<file path="src/rtl/riscv_pkg.sv">
// riscv_pkg -- definitions shared by the memory stage and its load
// extension unit.
//   - funct3 encodings for loads and stores
//   - mem_state_t: state encoding of the data-memory handshake FSM
//   - is_misaligned(): natural-alignment test used by the optional
//     misalignment trap (MEM_MISALIGN_TRAP_EN)
package riscv_pkg;

  localparam logic [2:0] F3_LB  = 3'b000;
  localparam logic [2:0] F3_LH  = 3'b001;
  localparam logic [2:0] F3_LW  = 3'b010;
  localparam logic [2:0] F3_LBU = 3'b100;
  localparam logic [2:0] F3_LHU = 3'b101;
  localparam logic [2:0] F3_SB  = 3'b000;
  localparam logic [2:0] F3_SH  = 3'b001;
  localparam logic [2:0] F3_SW  = 3'b010;

  typedef enum logic [1:0] {
    IDLE = 2'd0,
    REQ  = 2'd1,
    WAIT = 2'd2
  } mem_state_t;

  // funct3[1:0] encodes the access size for loads and stores alike:
  // 00 byte, 01 halfword, 10 word.
  function automatic logic is_misaligned(input logic [2:0] funct3,
                                         input logic [1:0] offset);
    case (funct3[1:0])
      2'b01:   return offset[0];
      2'b10:   return |offset;
      default: return 1'b0;
    endcase
  endfunction

endpackage

</file>
<file path="src/rtl/load_extend.sv">
// load_extend -- selects the addressed byte/halfword lane of a 32-bit
// read word and sign- or zero-extends it to 32 bits.
// Ports:
//   rdata  in  32  raw word returned by data memory
//   funct3 in   3  load type (LB/LH/LW/LBU/LHU)
//   offset in   2  byte offset within the word (address bits [1:0])
//   data   out 32  extended load result
module load_extend
  import riscv_pkg::*;
(
  input  logic [31:0] rdata,
  input  logic [2:0]  funct3,
  input  logic [1:0]  offset,
  output logic [31:0] data
);

  logic [7:0]  byte_sel;
  logic [15:0] half_sel;

  always_comb begin
    byte_sel = rdata[7:0];
    case (offset)
      2'd0: byte_sel = rdata[7:0];
      2'd1: byte_sel = rdata[15:8];
      2'd2: byte_sel = rdata[23:16];
      2'd3: byte_sel = rdata[31:24];
      default: byte_sel = rdata[7:0];
    endcase
    // offset[0] is ignored for halfwords; odd halfword offsets are either
    // trapped upstream or deliberately truncated.
    half_sel = offset[1] ? rdata[31:16] : rdata[15:0];
  end

  always_comb begin
    data = rdata;
    case (funct3)
      F3_LB:   data = {{24{byte_sel[7]}}, byte_sel};
      F3_LH:   data = {{16{half_sel[15]}}, half_sel};
      F3_LBU:  data = {24'd0, byte_sel};
      F3_LHU:  data = {16'd0, half_sel};
      default: data = rdata;
    endcase
  end

endmodule

</file>
<file path="src/rtl/mem_stage.sv">
// mem_stage -- pipeline MEM stage: EX/MEM register, data-memory
// request/grant/rvalid handshake FSM, store lane steering, load
// extension and the MEM/WB register.
// Ports:
//   clk, reset                 clock, async active-high reset
//   *_ex                       EX-stage results/controls captured into EX/MEM
//   ALUResult_mem, rdAddr_mem,
//   RegWrite_mem               EX/MEM contents for forwarding
//   RegWriteData_wb, rdAddr_wb,
//   RegWrite_wb                MEM/WB contents
//   stall_mem                  holds PC, IF/ID and ID/EX while a memory op is outstanding
//   dmem_*                     data-memory request/response interface
//   misaligned_wb              misaligned-access flag aligned with MEM/WB
// Build option:
//   MEM_MISALIGN_TRAP_EN       misaligned LH/LHU/SH/LW/SW issue no request and
//                              retire in one cycle with misaligned_wb=1;
//                              when undefined, low address bits are ignored
//                              and misaligned_wb is tied 0.
//
// FSM states:
//   state | meaning
//   IDLE  | no request outstanding; requests immediately if an op is pending
//   REQ   | request raised but not yet granted; keep requesting
//   WAIT  | request granted; waiting for rvalid (read data / write ack)
module mem_stage
  import riscv_pkg::*;
(
  input  logic        clk,
  input  logic        reset,
  input  logic [31:0] ALUResult_ex,
  input  logic [31:0] MemWriteData_ex,
  input  logic [4:0]  rdAddr_ex,
  input  logic [2:0]  funct3_ex,
  input  logic        RegWrite_ex,
  input  logic        MemRead_ex,
  input  logic        MemWrite_ex,
  input  logic        MemtoReg_ex,
  output logic [31:0] ALUResult_mem,
  output logic [4:0]  rdAddr_mem,
  output logic        RegWrite_mem,
  output logic [31:0] RegWriteData_wb,
  output logic [4:0]  rdAddr_wb,
  output logic        RegWrite_wb,
  output logic        stall_mem,
  output logic        dmem_req,
  output logic        dmem_we,
  output logic [31:0] dmem_addr,
  output logic [31:0] dmem_wdata,
  output logic [3:0]  dmem_be,
  input  logic        dmem_gnt,
  input  logic        dmem_rvalid,
  input  logic [31:0] dmem_rdata,
  output logic        misaligned_wb
);

  logic [31:0] wdata_mem;
  logic [2:0]  funct3_mem;
  logic        memread_mem;
  logic        memwrite_mem;
  logic        memtoreg_mem;

  mem_state_t  state;
  mem_state_t  state_nxt;

  logic        mem_op;
  logic        misaligned;
  logic        pending;
  logic [1:0]  offset;
  logic [31:0] load_data;

  // EX/MEM register
  always_ff @(posedge clk or posedge reset) begin
    if (reset) begin
      ALUResult_mem <= '0;
      wdata_mem     <= '0;
      rdAddr_mem    <= '0;
      funct3_mem    <= '0;
      RegWrite_mem  <= 1'b0;
      memread_mem   <= 1'b0;
      memwrite_mem  <= 1'b0;
      memtoreg_mem  <= 1'b0;
    end else if (!stall_mem) begin
      ALUResult_mem <= ALUResult_ex;
      wdata_mem     <= MemWriteData_ex;
      rdAddr_mem    <= rdAddr_ex;
      funct3_mem    <= funct3_ex;
      RegWrite_mem  <= RegWrite_ex;
      memread_mem   <= MemRead_ex;
      memwrite_mem  <= MemWrite_ex;
      memtoreg_mem  <= MemtoReg_ex;
    end
  end

  assign offset = ALUResult_mem[1:0];
  assign mem_op = memread_mem | memwrite_mem;

`ifdef MEM_MISALIGN_TRAP_EN
  assign misaligned = mem_op & is_misaligned(funct3_mem, offset);
`else
  assign misaligned = 1'b0;
`endif

  // An op completes in the same cycle stall_mem drops, and EX/MEM reloads
  // on that edge, so no separate "done" flag is needed.
  assign pending = mem_op & ~misaligned;

  always_ff @(posedge clk or posedge reset) begin
    if (reset) state <= IDLE;
    else       state <= state_nxt;
  end

  always_comb begin
    state_nxt = state;
    dmem_req  = 1'b0;
    stall_mem = 1'b0;
    case (state)
      IDLE: begin
        if (pending) begin
          dmem_req  = 1'b1;
          stall_mem = 1'b1;
          state_nxt = dmem_gnt ? WAIT : REQ;
        end
      end
      REQ: begin
        if (pending) begin
          dmem_req  = 1'b1;
          stall_mem = 1'b1;
          if (dmem_gnt) state_nxt = WAIT;
        end else begin
          state_nxt = IDLE;
        end
      end
      WAIT: begin
        stall_mem = pending & ~dmem_rvalid;
        if (dmem_rvalid || !pending) state_nxt = IDLE;
      end
      default: state_nxt = IDLE;
    endcase
  end

  assign dmem_addr = {ALUResult_mem[31:2], 2'b00};
  assign dmem_we   = memwrite_mem;

  // Store data steering and byte enables; byte enables are only driven
  // while a memory op sits in EX/MEM so an idle stage presents 0000.
  always_comb begin
    dmem_wdata = wdata_mem;
    dmem_be    = 4'b0000;
    if (memwrite_mem) begin
      case (funct3_mem)
        F3_SB: begin
          dmem_wdata = {4{wdata_mem[7:0]}};
          dmem_be    = 4'b0001 << offset;
        end
        F3_SH: begin
          dmem_wdata = {2{wdata_mem[15:0]}};
          dmem_be    = 4'b0011 << {offset[1], 1'b0};
        end
        default: begin
          dmem_wdata = wdata_mem;
          dmem_be    = 4'b1111;
        end
      endcase
    end else if (memread_mem) begin
      dmem_be = 4'b1111;
    end
  end

  load_extend u_load_extend (
    .rdata  (dmem_rdata),
    .funct3 (funct3_mem),
    .offset (offset),
    .data   (load_data)
  );

  // MEM/WB register; a stalled cycle inserts a bubble.
  always_ff @(posedge clk or posedge reset) begin
    if (reset) begin
      RegWriteData_wb <= '0;
      rdAddr_wb       <= '0;
      RegWrite_wb     <= 1'b0;
    end else if (stall_mem) begin
      RegWriteData_wb <= '0;
      rdAddr_wb       <= '0;
      RegWrite_wb     <= 1'b0;
    end else begin
      RegWriteData_wb <= memtoreg_mem ? load_data : ALUResult_mem;
      rdAddr_wb       <= rdAddr_mem;
      RegWrite_wb     <= RegWrite_mem & ~misaligned;
    end
  end

`ifdef MEM_MISALIGN_TRAP_EN
  always_ff @(posedge clk or posedge reset) begin
    if (reset)          misaligned_wb <= 1'b0;
    else if (stall_mem) misaligned_wb <= 1'b0;
    else                misaligned_wb <= misaligned;
  end
`else
  assign misaligned_wb = 1'b0;
`endif

endmodule

</file>
<file path="config.mk">
export PLATFORM = ihp-sg13g2
export DESIGN_NAME = mem_stage
export DESIGN_NICKNAME = d
export VERILOG_FILES = /design/src/rtl/riscv_pkg.sv /design/src/rtl/load_extend.sv /design/src/rtl/mem_stage.sv
export SDC_FILE = /design/constraint.sdc
export NUM_CORES = 1
export LEC_CHECK = 0
export BUFFER_PORTS_ARGS = -buffer_cell sg13g2_buf_2
export CAP_MARGIN = 40
export CORE_ASPECT_RATIO = 2
export CORE_MARGIN = 24
export CORE_UTILIZATION = 54
export DETAILED_ROUTE_END_ITERATION = 12
export HOLD_SLACK_MARGIN = 0.1
export PLACE_DENSITY = 0.88
export SYNTH_ARGS = -nofsm -noshare
export SYNTH_HDL_FRONTEND = slang
export SYNTH_SLANG_ARGS = --single-unit
</file>
<file path="constraint.sdc">
create_clock -name clk -period 7.6 [get_ports clk]
set_input_delay 1.14 -clock clk [delete_from_list [all_inputs] [get_ports clk]]
set_output_delay 1.14 -clock clk [all_outputs]
set_load 0.05 [all_outputs]
</file>
<file path="ihp-sg13g2_excerpts/config.mk">
# Excerpt of ihp-sg13g2/config.mk
# A value set with ?= is a default, which the design's own settings replace.
export DONT_USE_CELLS += \
sg13g2_lgcp_1 \
sg13g2_sighold \
sg13g2_slgcp_1 \
sg13g2_dfrbp_2
export IO_PLACER_V ?= Metal2
export IO_PLACER_H ?= Metal3
export MIN_ROUTING_LAYER    ?= Metal2
export MAX_ROUTING_LAYER    ?= Metal5
</file>
<file path="ihp-sg13g2_excerpts/tech.lef">
# Excerpt of ihp-sg13g2/lef/sg13g2_tech.lef
LAYER Metal1
  TYPE ROUTING ;
  DIRECTION HORIZONTAL ;
  PITCH 0.42 ;
  WIDTH 0.16 ;
END Metal1
LAYER Metal2
  TYPE ROUTING ;
  DIRECTION VERTICAL ;
  PITCH 0.48 ;
  WIDTH 0.20 ;
END Metal2
LAYER Metal3
  TYPE ROUTING ;
  DIRECTION HORIZONTAL ;
  PITCH 0.42 ;
  WIDTH 0.20 ;
END Metal3
LAYER Metal4
  TYPE ROUTING ;
  DIRECTION VERTICAL ;
  PITCH 0.48 ;
  WIDTH 0.20 ;
END Metal4
LAYER Metal5
  TYPE ROUTING ;
  DIRECTION HORIZONTAL ;
  PITCH 0.42 ;
  WIDTH 0.20 ;
END Metal5
# Excerpt of ihp-sg13g2/lef/sg13g2_stdcell.lef
SITE CoreSite
  CLASS CORE ;
  SIZE 0.48 BY 3.78 ;
END CoreSite
</file>
<file path="ihp-sg13g2_excerpts/setRC.tcl">
# Excerpt of ihp-sg13g2/setRC.tcl
# kohm/um and pF/um, for estimates until the routed wires are extracted.
set_layer_rc -layer Metal2 -resistance 2.53519E-03 -capacitance 1.69121E-04
set_layer_rc -layer Metal3 -resistance 1.54329E-03 -capacitance 1.82832E-04
set_layer_rc -layer Metal4 -resistance 6.31424E-04 -capacitance 1.66454E-04
set_layer_rc -layer Metal5 -resistance 6.84051E-04 -capacitance 8.57431E-05
set_wire_rc -signal -resistance 2.07259E-03 -capacitance 1.73072E-04
set_wire_rc -clock -resistance 2.48603E-03 -capacitance 1.44812E-04
</file>
<file path="ihp-sg13g2_excerpts/cells.lib">
/* An excerpt, not the whole library; the values are those that the flow read. Cells: for some kinds
   of gate, the type with the most instances after synthesis of run 1. Some cells of the worst setup
   path after layout of run 1 are included. Delay tables are given for some arcs of that path.
   Everything else is left out. */
/* ihp-sg13g2/lib/sg13g2_stdcell_typ_1p20V_25C.lib */
library (sg13g2_stdcell_typ_1p20V_25C) {
  delay_model : table_lookup;
  capacitive_load_unit (1,pf);
  leakage_power_unit : "1pW";
  time_unit : "1ns";
  voltage_unit : "1V";
  nom_temperature : 25;
  nom_voltage : 1.2;
  operating_conditions (sg13g2_stdcell_typ_1p20V_25C) {
    process : 1;
    temperature : 25;
    voltage : 1.2;
  }
  lu_table_template (TIMING_DELAY_7x7ds1) {
    variable_1 : input_net_transition;
    variable_2 : total_output_net_capacitance;
  }
  cell (sg13g2_buf_1) {
    area : 7.2576;
    cell_leakage_power : 110.317;
    pin (X) {
      direction : "output";
      function : "A";
    }
    pin (A) {
      direction : "input";
      capacitance : 0.00226339;
      rise_capacitance : 0.00229273;
      fall_capacitance : 0.00223405;
    }
  }
  cell (sg13g2_buf_2) {
    area : 9.072;
    pin (X) {
      direction : "output";
      function : "A";
      timing () {
        related_pin : "A";
        timing_sense : positive_unate;
        timing_type : combinational;
        cell_rise (TIMING_DELAY_7x7ds1) {
          index_1 ("0.0186, 0.0966, 0.174, 0.3294, 0.6408, 1.263, 2.5074");
          index_2 ("0.001, 0.0468, 0.078, 0.1296, 0.216, 0.36, 0.6");
          values ( \
            "0.0560683, 0.126202, 0.169967, 0.241918, 0.362315, 0.562233, 0.895548", \
            "0.0935084, 0.164723, 0.20844, 0.280341, 0.400506, 0.601202, 0.934418", \
            "0.117733, 0.190429, 0.234213, 0.306203, 0.42641, 0.626761, 0.960431", \
            "0.152792, 0.229717, 0.272788, 0.344359, 0.46425, 0.664215, 0.997503", \
            "0.200937, 0.287749, 0.330368, 0.401223, 0.520785, 0.719891, 1.05289", \
            "0.26609, 0.368462, 0.411913, 0.48229, 0.601108, 0.800279, 1.13212", \
            "0.354724, 0.48041, 0.528316, 0.600564, 0.719995, 0.917843, 1.24889" \
          );
        }
      }
    }
    pin (A) {
      direction : "input";
      capacitance : 0.00261926;
      rise_capacitance : 0.002663;
      fall_capacitance : 0.00257552;
    }
  }
  cell (sg13g2_dfrbpq_1) {
    area : 48.9888;
    cell_leakage_power : 510.516;
    pin (Q) {
      direction : "output";
      function : "IQ";
    }
    pin (CLK) {
      direction : "input";
      capacitance : 0.00276968;
      rise_capacitance : 0.00296935;
      fall_capacitance : 0.00253673;
    }
    pin (D) {
      direction : "input";
      capacitance : 0.00141962;
      rise_capacitance : 0.00140953;
      fall_capacitance : 0.00142972;
    }
    pin (RESET_B) {
      direction : "input";
      capacitance : 0.00508666;
      rise_capacitance : 0.00509659;
      fall_capacitance : 0.00507838;
    }
    ff (IQ,IQN) {
      clear : "RESET_B'";
      clocked_on : "CLK";
      next_state : "D";
    }
  }
  cell (sg13g2_inv_1) {
    area : 5.4432;
    pin (Y) {
      direction : "output";
      function : "!(A)";
      timing () {
        related_pin : "A";
        timing_sense : negative_unate;
        timing_type : combinational;
        cell_rise (TIMING_DELAY_7x7ds1) {
          index_1 ("0.0186, 0.0966, 0.174, 0.3294, 0.6408, 1.263, 2.5074");
          index_2 ("0.001, 0.0234, 0.039, 0.0648, 0.108, 0.18, 0.3");
          values ( \
            "0.0205647, 0.0848969, 0.128137, 0.199515, 0.318905, 0.518173, 0.849492", \
            "0.0398334, 0.127379, 0.172342, 0.243951, 0.363448, 0.563548, 0.894211", \
            "0.0494593, 0.16103, 0.211237, 0.285953, 0.405855, 0.604919, 0.93662", \
            "0.06145, 0.213087, 0.276414, 0.363301, 0.491278, 0.693125, 1.02497", \
            "0.0755205, 0.288689, 0.374069, 0.487653, 0.64212, 0.86334, 1.20383", \
            "0.0904964, 0.386189, 0.508826, 0.663145, 0.869187, 1.1435, 1.52963", \
            "0.103076, 0.507299, 0.680755, 0.904929, 1.19043, 1.56201, 2.05537" \
          );
        }
      }
    }
    pin (A) {
      direction : "input";
      capacitance : 0.00286745;
      rise_capacitance : 0.0029192;
      fall_capacitance : 0.00281571;
    }
  }
  cell (sg13g2_mux2_1) {
    area : 18.144;
    cell_leakage_power : 246.339;
    pin (X) {
      direction : "output";
      function : "(!S*A0)+(S*A1)";
    }
    pin (A0) {
      direction : "input";
      capacitance : 0.00278055;
      rise_capacitance : 0.00282301;
      fall_capacitance : 0.00273808;
    }
    pin (A1) {
      direction : "input";
      capacitance : 0.00288461;
      rise_capacitance : 0.0029269;
      fall_capacitance : 0.00284232;
    }
    pin (S) {
      direction : "input";
      capacitance : 0.00505031;
      rise_capacitance : 0.00509659;
      fall_capacitance : 0.00500403;
    }
  }
  cell (sg13g2_nand2b_1) {
    area : 9.072;
    pin (Y) {
      direction : "output";
      function : "!(!A_N*B)";
      timing () {
        related_pin : "B";
        timing_sense : negative_unate;
        timing_type : combinational;
        cell_fall (TIMING_DELAY_7x7ds1) {
          index_1 ("0.0186, 0.0966, 0.174, 0.3294, 0.6408, 1.263, 2.5074");
          index_2 ("0.001, 0.0234, 0.039, 0.0648, 0.108, 0.18, 0.3");
          values ( \
            "0.0378554, 0.132506, 0.196462, 0.302053, 0.478916, 0.773413, 1.26427", \
            "0.0611691, 0.167966, 0.232847, 0.338875, 0.515902, 0.81089, 1.30158", \
            "0.0754259, 0.198831, 0.266945, 0.37446, 0.551809, 0.846785, 1.33795", \
            "0.0940075, 0.24977, 0.326231, 0.441276, 0.622631, 0.918241, 1.40941", \
            "0.118875, 0.329258, 0.423382, 0.556032, 0.754215, 1.0608, 1.55492", \
            "0.15409, 0.447406, 0.570418, 0.737968, 0.97323, 1.31611, 1.83709", \
            "0.205912, 0.609021, 0.783527, 1.00924, 1.31097, 1.72908, 2.32408" \
          );
        }
      }
    }
    pin (A_N) {
      direction : "input";
      capacitance : 0.00224218;
      rise_capacitance : 0.0022721;
      fall_capacitance : 0.00221226;
    }
    pin (B) {
      direction : "input";
      capacitance : 0.00302537;
      rise_capacitance : 0.00314371;
      fall_capacitance : 0.00290704;
    }
  }
  cell (sg13g2_o21ai_1) {
    area : 9.072;
    cell_leakage_power : 126.64;
    pin (Y) {
      direction : "output";
      function : "!((A1+A2)*B1)";
    }
    pin (A1) {
      direction : "input";
      capacitance : 0.00337155;
      rise_capacitance : 0.00346418;
      fall_capacitance : 0.00327892;
    }
    pin (A2) {
      direction : "input";
      capacitance : 0.0033406;
      rise_capacitance : 0.00352754;
      fall_capacitance : 0.00315366;
    }
    pin (B1) {
      direction : "input";
      capacitance : 0.00320963;
      rise_capacitance : 0.00329962;
      fall_capacitance : 0.00311964;
    }
  }
}
</file>
Word level (Yosys, flattened, before mapping). Index checks and enable logic that the tools add are counted. Widths: inputs -> output; s select.

Shift operators: 2. Equal/unequal tests: 11. Muxes and demuxes: 21. Reductions and logical operators: 7. Bitwise operators: 3.

Operators with widths (count): $pmux 32 s4 (1); $mux 32 (3); $pmux 32 s2 (1); $pmux 8 s4 (1); $mux 16 (1); $mux 2 (5); $mux 4 (2); $pmux 4 s2 (1); $eq 2x2->1 const B (3); $eq 3x3->1 const B (2); $pmux 2 s3 (1); $mux 5 (1); $eq 2x1->1 const B (2); $logic_not 2->1 (2); $ne 2x2->1 const B (2); $shl 1x2->4 const A (1); $shl 2x2->4 const A (1); $eq 3x1->1 const B (1); $logic_not 3->1 (1); $mux 1 (3); $ne 3x3->1 const B (1); $reduce_and 3->1 (1); $pmux 1 s2 (1); $reduce_or 2->1 (1); 5 further kinds (5).

Output and inout port bits: 148. Logic and storage cells: 56. Bits of input ports: 112. Register bits: 116.

Depth between registers and ports, before layout. Gate-level depths: netlist of run 1.

Word-level depth: 5. Gate-level depth with buffers: 7. Mapped depth without buffers: 4.

By module. Synthesis of run 1 repeated with hierarchy kept, for this count alone.

Cells, all modules: 523. Area, all modules: 10811.2 µm².

By module, submodules not included: mem_stage (times used 1, area each 9581.8 µm², cells an instance 420); load_extend (times used 1, area each 1229.4 µm², cells an instance 103).

Least setup slack after synthesis of run 1. Ideal clock, no wire load.

Path type: in2out. Start: in dmem_rvalid. End: out stall_mem. Slack: 4.789 ns. Arrival time: 1.671 ns. Data required time: 6.460 ns. Buffers on the path: 2. Stages: 5. Cells stage by stage: o21ai_1 nand2b_1 buf_8 buf_8 inv_1.

Word-level cells in the longest chain between the ends: 3.

Ends and longest elaborated chain: from (decl) (line mem_stage.sv:51) `input logic dmem_rvalid,`; $not 1->1 (line mem_stage.sv:134) `stall_mem = pending & ~dmem_rvalid;`; $and 1x1->1 (line mem_stage.sv:134); $pmux 1 s2 (line mem_stage.sv:116) `case (state)`; to (decl) (line mem_stage.sv:44) `output logic stall_mem,`.

No other way between the ends.

Worst setup path in the final report of run 1. Same ends and word-level chain as after synthesis.

The excerpt's cells in the synthesized netlist of run 1.
Cells by type: dfrbpq_1 (count 116, area 5682.7 µm²); mux2_1 (count 98, area 1778.1 µm²); o21ai_1 (count 52, area 471.7 µm²); buf_1 (count 51, area 370.1 µm²); inv_1 (count 11, area 59.9 µm²); buf_2 (count 9, area 81.6 µm²); nand2b_1 (count 3, area 27.2 µm²); other types (22) (count 168, area 1930.5 µm²); all cells (count 508, area 10401.9 µm²).

Worst setup path after layout of run 1, arc by arc. With extracted wires. A load is pins plus wire; the timer also models wire resistance, so a delay can differ from the table's value at that load.

Path type: in2out. Input arrival: 1.1400 ns.

Arcs: buf_2 (arc A -> X, transitions fall -> fall, wire delay to the input 0.0001 ns, slew at the input 0.0001 ns, load capacitance 0.0073 pF, cell delay 0.0609 ns); o21ai_1 (arc A2 -> Y, transitions fall -> rise, wire delay to the input 0.0000 ns, slew at the input 0.0236 ns, load capacitance 0.0042 pF, cell delay 0.0829 ns); nand2b_1 (arc B -> Y, transitions rise -> fall, wire delay to the input 0.0000 ns, slew at the input 0.0771 ns, load capacitance 0.0374 pF, cell delay 0.2168 ns); inv_1 (arc A -> Y, transitions fall -> rise, wire delay to the input 0.0007 ns, slew at the input 0.2211 ns, load capacitance 0.0097 pF, cell delay 0.1013 ns); buf_2 (arc A -> X, transitions rise -> rise, wire delay to the input 0.0000 ns, slew at the input 0.0814 ns, load capacitance 0.0582 pF, cell delay 0.1721 ns).

Arrival time: 1.7765 ns. Data required time: 6.4600 ns. Slack: 4.6835 ns.

==> results of run 1 <==
## placed cells by master, fill, tap and decap left out, types with 15 or more instances in the layout
master / n
inv_1: 23
buf_1: 60
nand2_1: 31
nor2b_1: 18
mux2_1: 98
o21ai_1: 52
a221oi_1: 15
buf_8: 33
dfrbpq_1: 116
buf_2: 256
a21oi_1: 31
buf_16: 16
## kinds of logic (layout without fill, tap and decap cells)
| family | Yosys count | count (layout) | synth area share [%] |
|---|---|---|---|
| and+or+nand+nor | 82 | 82 | 6.89 |
| muxes | 98 | 98 | 17.1 |
| buffers and inverters | 90 | 388 | 9.00 |
| DFF | 116 | 116 | 54.6 |
| AOI/OAI and AO/OA | 121 | 121 | 12.3 |
| other | 1 | 3 | 0.0698 |
## area by class of cell
| type | count | area [µm²] | area share, % |
|---|---|---|---|
| sequential | 116 | 5680 | 41.0 |
| multi-input combinational | 301 | 3780 | 27.2 |
| timing repair buffer | 316 | 2760 | 19.9 |
| clock buffer | 49 | 1500 | 10.8 |
| clock inverter | 12 | 65.3 | 0.471 |
| inverter | 11 | 59.9 | 0.432 |
| tie | 3 | 21.8 | 0.157 |
## sequential cells by signal (all words and copies together) (netlist names)
register         flops
ALUResult_mem       32
RegWriteData_wb     32
RegWrite_mem         1
RegWrite_wb          1
dmem_we              1
funct3_mem           3
memread_mem          1
memtoreg_mem         1
rdAddr_mem           5
rdAddr_wb            5
state                2
wdata_mem           32
## power groups by stage
stage	combinational [mW]	sequential, mW	clock [mW]
floorplan	1.11	1.60	0
global placement	1.68	1.37	0
detailed placement	1.71	1.38	0
CTS	1.72	1.37	0.877
global route	1.81	1.40	0.910
finish	1.72	1.37	0.873
## per-layer routing
metal / GRT usage (%) / vias up
Metal1: - / 2422
Metal2: 28.8 / 2362
Metal3: 16.0 / 171
Metal4: 0 / 0
Metal5: 0 / -
## how the worst max path moves through the flow
stage	from	end	slack (ps)	depth (start not counted)
3_5_place_dp	reset	ALUResult_mem[3]$_DFFE_PP0N_	4530	9
2_1_floorplan	reset	ALUResult_mem[0]$_DFFE_PP0N_	4260	1
5_1_grt	dmem_rvalid	stall_mem	4610	5
4_1_cts	dmem_rvalid	stall_mem	4680	5
3_3_place_gp	reset	rdAddr_wb[0]$_DFF_PP0_	4610	9
6_report	dmem_rvalid	stall_mem	4680	5
## worst register-to-register path, stage delays in order, from the launching register on
cell      delay, ps
dfrbpq_1        220
nor2_2          200
nand2b_1        220
buf_1           210
buf_1           220
buf_1           180
buf_1           190
o21ai_1          90
a21oi_1          90
## metrics by stage
stage	power, mW	hold slack (ps)	instance area [µm²]
2_1_floorplan	2.71	262	10400
3_3_place_gp	3.05	275	12300
3_5_place_dp	3.09	280	12300
4_1_cts	3.98	287	13900
5_1_grt	4.12	304	13900
6_report	3.97	283	13900
==> impl_metrics.json, run 1 <==
{
  "pwr-share-clk_pct": 22.0,
  "power_switching_mw": 1.54,
  "reg2reg_to": "RegWriteData_wb[10]$_DFF_PP0_",
  "hold_violations": 0,
  "hold_path_class": "flip-flop to flip-flop",
  "n_tap_cell": 0,
  "via_count": 4955,
  "grt_usage_pct": 10.8,
  "synthTopCellsByArea": "dfrbpq_1, mux2_1, o21ai_1",
  "synth_ff_type": "dfrbpq_1",
  "pre_cts_ws_ps": 4530,
  "slowest_delay_ps": 220,
  "synth.avg_cell_area_um2": 20.5,
  "setup_viol": 0,
  "cp_common_cell": "buf_2",
  "root_buffer": "buf_8",
  "ios": 260,
  "die-area_mm2": 0.0357,
  "gr-total-overflow": 0,
  "metal3RoutedLength_um": 12600,
  "crit_fanout": 6,
  "cpMaxStageDelayCell": "nand2b_1",
  "final_cells": 808,
  "r2r_start": "dmem_we$_DFFE_PP0N_",
  "holdBufCountCts": 0,
  "start_util_pct": 55.1,
  "seq_area_frac_synth_pct": 54.6,
  "h-tree-depth": 5,
  "yosysMostFrequentCell": "dfrbpq_1",
  "critPathKind": "primary input to output port",
  "synthTopCellsByCount": "dfrbpq_1, mux2_1, o21ai_1",
  "setup_ws_ps": 4680,
  "yosys_warnings": 1,
  "cp.arrival_ps": 1780,
  "relSlewSlack_pct": 89.3,
  "cts_tree": "done",
  "cts.path.max_buffers": 3,
  "critPathLaunchType": "primary input",
  "worstMarginPinSlew_ps": 268,
  "swShare_pct": 38.7,
  "diodes": 0,
  "firstDrtPassIters": 4,
  "post_route_cells_drive_above_1_share_pct": 39.7,
  "finalCritPeriodShare_pct": 38.4,
  "fin_nets": 910,
  "synthCells": 508,
  "antenna_found_initial": 0,
  "drv_fanout": 1,
  "ant_nets": 0,
  "maxCapViolations": 0,
  "final_util_pct": 73.5,
  "dp_hpwl_um": 23000,
  "area_delta_synth_final_pct": 33.3,
  "die_w_um": 146,
  "drc": 0,
  "grt_max_degree": 17,
  "grt_pass1_vias": 4980,
  "metal4WireLength_um": 1020,
  "routedWlPerCell_um": 35.3,
  "cellLeakagePower_nw": 446,
  "vias_per_cell": 6.13,
  "cp.required_ps": 6460,
  "status": "finished, violations left",
  "grt_pass1_wl_um": 40900,
  "dp_cells": 747,
  "report.final.slew_viol_count": 0,
  "fp.dieH_um": 244,
  "min_path_cells": 1,
  "netlist_area_mm2": 0.0104,
  "skew_ps": 8.19,
  "ys_seq_elements": 116,
  "cts_setup_buffers": 0,
  "ir_drop_mv": 2.18,
  "clkLatencyLatePin_ps": 360,
  "min_from": "rdAddr_mem[3]$_DFFE_PP0N_",
  "cp_top_family": "buffers and inverters",
  "rsz0062_at_grt": "no",
  "power.density_mw_per_mm2": 286,
  "clock_sinks": 116,
  "violations": "max-fanout violations",
  "rows": 51,
  "routed_wirelength_um": 28500,
  "seq_power_share_pct": 34.6,
  "clock.fmax_mhz": 343,
  "critPathBufInv": 3,
  "worst-r2r-setup-slack_ps": 5860,
  "path_cells": "buf_2, o21ai_1, nand2b_1, inv_1, buf_2",
  "internal-power_mw": 2.43,
  "yosysTopAreaCell": "dfrbpq_1",
  "cts.reportedPaths.clkPinSlew_ps": 20,
  "worstHoldEndpoint": "rdAddr_wb[3]$_DFF_PP0_",
  "r2r_cells": 8,
  "highest_layer": "Metal4",
  "core_mm2": 0.0189,
  "globalplace.congestion": 0.637,
  "finalSetupTns_ps": 0,
  "drt-initial-drc-count": 312,
  "period_minus_slack_ps": 2920,
  "p_comb_share_pct": 43.4,
  "end_kind": "output port",
  "synth.top_cell.area_share_pct": 54.6,
  "cts_buffers": 49,
  "io_buffers": 256,
  "wl_metal2_um": 14900,
  "yosysUniqueCellTypes": 29,
  "cts_resized": 0,
  "fill_cells": 760
}
(Power assumes the default switching activity.)
==> run 2, diff against run 1 <==
- CORE_UTILIZATION: 54 -> 50
- PLACE_DENSITY: 0.88 -> 0.83
- clock period: 7.6 -> 2.85 ns (I/O delays scaled with it)
==> impl_metrics.json, run 2 (synthesis results as in run 1) <==
{
  "cts_resized": 0,
  "fp.dieH_um": 252,
  "diodes": 0,
  "ir_drop_mv": 7.92,
  "fin_nets": 912,
  "maxCapViolations": 0,
  "finalSetupTns_ps": 0,
  "routedWlPerCell_um": 35.7,
  "layout_commonest_cell": "buf_2",
  "critPathKind": "flip-flop to output port",
  "clkLatencyLatePin_ps": 360,
  "finalCritPeriodShare_pct": 68.9,
  "cp.arrival_ps": 1540,
  "gr-total-overflow": 0,
  "skew_ps": 7.81,
  "core_mm2": 0.0204,
  "cts.path.max_buffers": 3,
  "hold_violations": 0,
  "globalplace.congestion": 0.611,
  "power.density_mw_per_mm2": 762,
  "grt_pass1_vias": 4996,
  "worstMarginPinSlew_ps": 283,
  "die_w_um": 150,
  "period_minus_slack_ps": 1960,
  "violations": "max-fanout violations",
  "top_regs": "ALUResult_mem (32), RegWriteData_wb (32), wdata_mem (32)",
  "rows": 53,
  "critPathLaunchType": "flip-flop",
  "final_cell_mix": "buf_2, dfrbpq_1, mux2_1, buf_1, o21ai_1",
  "grt_max_degree": 17,
  "cts_buffers": 49,
  "post_route_cells_drive_above_1_share_pct": 39.8,
  "area_delta_synth_final_pct": 33.5,
  "end_kind": "output port",
  "cts.reportedPaths.clkPinSlew_ps": 20,
  "dp_hpwl_um": 23600,
  "via_count": 4988,
  "io_buffers": 256,
  "status": "finished, violations left",
  "hold_path_class": "primary input to flip-flop",
  "ios": 260,
  "routed_wirelength_um": 28900,
  "h-tree-depth": 5,
  "setup_viol": 0,
  "p_total_mw": 10.6,
  "clock.fmax_mhz": 509,
  "cts_setup_buffers": 0,
  "die-area_mm2": 0.0378,
  "drt-initial-drc-count": 363,
  "drv_fanout": 1,
  "report.final.slew_viol_count": 0,
  "relSlewSlack_pct": 88.7,
  "holdBufCountCts": 0,
  "ant_nets": 0,
  "cts_tree": "done",
  "grt_pass1_wl_um": 41100,
  "clock_sinks": 116,
  "root_buffer": "buf_8",
  "start_util_pct": 51.0,
  "crit_fanout": 7,
  "antenna_found_initial": 0,
  "firstDrtPassIters": 5,
  "cp.required_ps": 2420,
  "rsz0062_at_grt": "no",
  "n_tap_cell": 0,
  "vias_per_cell": 6.16,
  "drc": 0,
  "cellLeakagePower_nw": 525,
  "grt_usage_pct": 10.3
}
## run 2: changes by cell type in the layout (fill, tap and decap cells not counted), sizes merged
cell,change
buf,+2
## run 2: through the flow
stage,worst slack (ps),instances,util (%),instance area (µm²),hold slack [ps]
after floorplan,226,510,-,10400,262
after detailed placement,1080,749,60.4,12300,278
final,886,810,68.1,13900,199
after global routing,792,810,68.1,13900,176
after CTS,873,810,68.1,13900,182
after global placement,1170,749,60.4,12300,277
## run 2: critical path, cell delays in order (launching register included)
cell	delay [ps]
dfrbpq_1	180
nor2_2	130
and2_1	260
buf_1	250
mux2_1	220
buf_2	150
## run 2: final timing paths
kind / start / endpoint / slack (ps) / cells after the start
worst min register to register: RegWrite_mem$_DFFE_PP0N_ / RegWrite_wb$_DFF_PP0_ / 290 / 1
worst max register to register: dmem_we$_DFFE_PP0N_ / ALUResult_mem[3]$_DFFE_PP0N_ / 1210 / 7
worst max-delay path: funct3_mem[1]$_DFFE_PP0N_ / dmem_wdata[21] / 890 / 5
worst min-delay path: dmem_gnt / state[0]$_DFFE_PP0P_ / 200 / 2
min in group asynchronous: reset / state[1]$_DFFE_PP0P_ / 480 / 2
max in group asynchronous: reset / ALUResult_mem[25]$_DFFE_PP0N_ / 1650 / 5
## run 2: routing by layer
layer	track usage (%)	up-vias	routed length [µm]
Metal5	0	-	0
Metal4	0	0	934
Metal3	15.5	158	12700
Metal2	27.0	2404	15300
Metal1	-	2426	-
## run 2: cell type report
cell class / instances / area (µm²)
fillers: 948 / 6500
flip-flops and latches: 116 / 5680
multi-input cells: 301 / 3780
repair buffers: 318 / 2770
clock buffers: 49 / 1500
clock inverters: 12 / 65.3
inverters: 11 / 59.9
tie cells: 3 / 21.8
## run 2: report_power, final
part / switching, mW / internal [mW] / total (mW)
Sequential: 0.399 / 3.26 / 3.66
Clock: 0.653 / 1.67 / 2.33
Combinational: 3.04 / 1.55 / 4.59
Total: 4.09 / 6.49 / 10.6
==> run 3, diff against run 2 <==
- ABC_AREA: default -> 1
- PLACE_DENSITY: 0.83 -> 0.82
- clock period: 2.85 -> 1.9 ns (I/O delays scaled with it)
==> impl_metrics.json, run 3 <==
{
  "core_mm2": 0.0212,
  "critPathLaunchType": "flip-flop",
  "fp.dieH_um": 256,
  "hold_path_class": "primary input to flip-flop",
  "slowest_delay_ps": 240,
  "netlist_area_mm2": 0.0108,
  "clkLatencyLatePin_ps": 370,
  "violations": "max-fanout violations",
  "place_area_mm2": 0.0127,
  "cp_common_cell": "buf_2",
  "setup_viol": 0,
  "synthCells": 668,
  "yosysMostFrequentCell": "dfrbpq_1",
  "cp.required_ps": 1620,
  "grt_pass1_vias": 5726,
  "clock.fmax_mhz": 547,
  "skew_ps": 12.6,
  "cts.reportedPaths.clkPinSlew_ps": 30,
  "cellLeakagePower_nw": 516,
  "start_util_pct": 50.9,
  "finalSetupTns_ps": 0,
  "area_delta_synth_final_pct": 42.0,
  "hold_violations": 0,
  "h-tree-depth": 5,
  "drt-initial-drc-count": 460,
  "antenna_found_initial": 0,
  "relSlewSlack_pct": 88.6,
  "min_path_cells": 3,
  "power.density_mw_per_mm2": 1030,
  "critPathKind": "flip-flop to output port",
  "top_regs": "ALUResult_mem (32), RegWriteData_wb (32), wdata_mem (32)",
  "io_buffers": 256,
  "die-area_mm2": 0.0388,
  "report.final.slew_viol_count": 0,
  "cts_buffers": 49,
  "rows": 54,
  "critPathBufInv": 4,
  "cpMaxStageDelayCell": "dfrbpq_1",
  "firstDrtPassIters": 5,
  "drc": 0,
  "gr-total-overflow": 0,
  "vias_per_cell": 5.81,
  "die_w_um": 152,
  "routed_wirelength_um": 32800,
  "synthTopCellsByCount": "dfrbpq_1, a21oi_1, nor2_1",
  "ant_nets": 0,
  "cp_top_family": "buffers and inverters",
  "synthTopCellsByArea": "dfrbpq_1, a21oi_1, nor2_1",
  "worst-r2r-setup-slack_ps": 480,
  "path_cells": "inv_4, nor3_2, buf_2, buf_2, o21ai_1, buf_2",
  "ios": 260,
  "finalCritPeriodShare_pct": 96.3,
  "cp.arrival_ps": 1540,
  "root_buffer": "buf_8",
  "crit_fanout": 8,
  "final_cell_mix": "buf_2, dfrbpq_1, a21oi_1, nor2_1, inv_1",
  "globalplace.congestion": 0.629,
  "final_area_mm2": 0.0153,
  "yosysUniqueCellTypes": 27,
  "seq_area_frac_synth_pct": 52.7,
  "synth.avg_cell_area_um2": 16.1,
  "drv_fanout": 1,
  "grt_max_degree": 17,
  "dp_hpwl_um": 24600,
  "synth_ff_type": "dfrbpq_1",
  "n_tap_cell": 0,
  "yosys_warnings": 1,
  "status": "finished, violations left",
  "layout_commonest_cell": "buf_2",
  "end_kind": "output port",
  "ir_drop_mv": 13.6,
  "period_minus_slack_ps": 1830,
  "synth.top_cell.area_share_pct": 52.7,
  "grt_usage_pct": 10.9,
  "routedWlPerCell_um": 31.4,
  "worstMarginPinSlew_ps": 286,
  "via_count": 6057,
  "clock_sinks": 116,
  "diodes": 0,
  "crit_cells": 6,
  "post_route_cells_drive_above_1_share_pct": 35.0,
  "yosysTopAreaCell": "dfrbpq_1",
  "cts_tree": "done",
  "maxCapViolations": 0,
  "r2r_cells": 10,
  "fin_nets": 1145,
  "cts.path.max_buffers": 3,
  "ys_seq_elements": 116,
  "grt_pass1_wl_um": 45600
}
-- run 3: what timing repair did --
action	CTS	global route
setup buffers	0	1
hold buffers	43	16
resized for setup	0	4
hold endpoints to repair	43	16
setup endpoints to repair	0	16
-- run 3: cell type report --
cell class / instances / area, µm²
clock buffers: 49 / 1500
clock inverters: 12 / 65.3
fillers: 907 / 5860
inverters: 70 / 415
multi-input cells: 405 / 3770
flip-flops and latches: 116 / 5680
tie cells: 3 / 21.8
repair buffers: 388 / 3840
-- run 3: logic make-up (layout without fill, tap and decap cells) --
family                 count (synthesis)  after routing  share of synthesized area, %
and+or+nand+nor                      222            222                          17.5
AOI/OAI and AO/OA                    160            160                          13.6
buffers and inverters                146            519                          12.2
DFF                                  116            116                          52.7
muxes                                 23             23                          3.87
other                                  1              3                        0.0673
-- run 3: worst register-to-register path, stage by stage (launching register included) --
cell and delay [ps]:
dfrbpq_1 270, buf_1 190, nand2_2 70, nand2_2 50, nand2_2 50, nand2_2 40, nand2_2 140, nand2_2 150
buf_1 200, nor2b_1 60, nor2b_1 60
-- run 3: worst paths after layout --
path,start,to
max,dmem_we$_DFFE_PP0N_,dmem_wdata[13]
min,funct3_ex[0],funct3_mem[0]$_DFFE_PP0N_
max reg2reg,ALUResult_mem[1]$_DFFE_PP0N_,RegWriteData_wb[31]$_DFF_PP0_
min reg2reg,rdAddr_mem[3]$_DFFE_PP0N_,rdAddr_wb[3]$_DFF_PP0_
max in group asynchronous,reset,RegWriteData_wb[20]$_DFF_PP0_
min in group asynchronous,reset,rdAddr_mem[2]$_DFFE_PP0N_
-- run 3: power by group --
group	internal, mW	switching, mW	total, mW
Clock	2.51	0.998	3.51
Combinational	2.10	4.93	7.03
Sequential	4.84	0.442	5.28
Total	9.45	6.37	15.8
-- run 3: metrics by stage --
step                hold slack [ps]  setup WS [ps]  util [%]  power [mW]  std cells
finish                          113           70.6      72.3        15.8       1043
global route                    101          -42.3      72.3        16.5       1043
CTS                             101           37.6      71.0        15.7       1026
detailed placement              280            446      60.2        12.1        922
global placement                274            486      60.2        11.9        922
floorplan                       271            390         -        10.5        670
-- run 3: per-layer routing --
layer | vias up | GRT usage [%] | wire length (µm)
Metal2 | 2828 | 28.7 | 16800
Metal3 | 272 | 16.1 | 13900
Metal4 | 2 | 0.468 | 2090
Metal5 | - | 0 | 2
Metal1 | 2955 | - | -
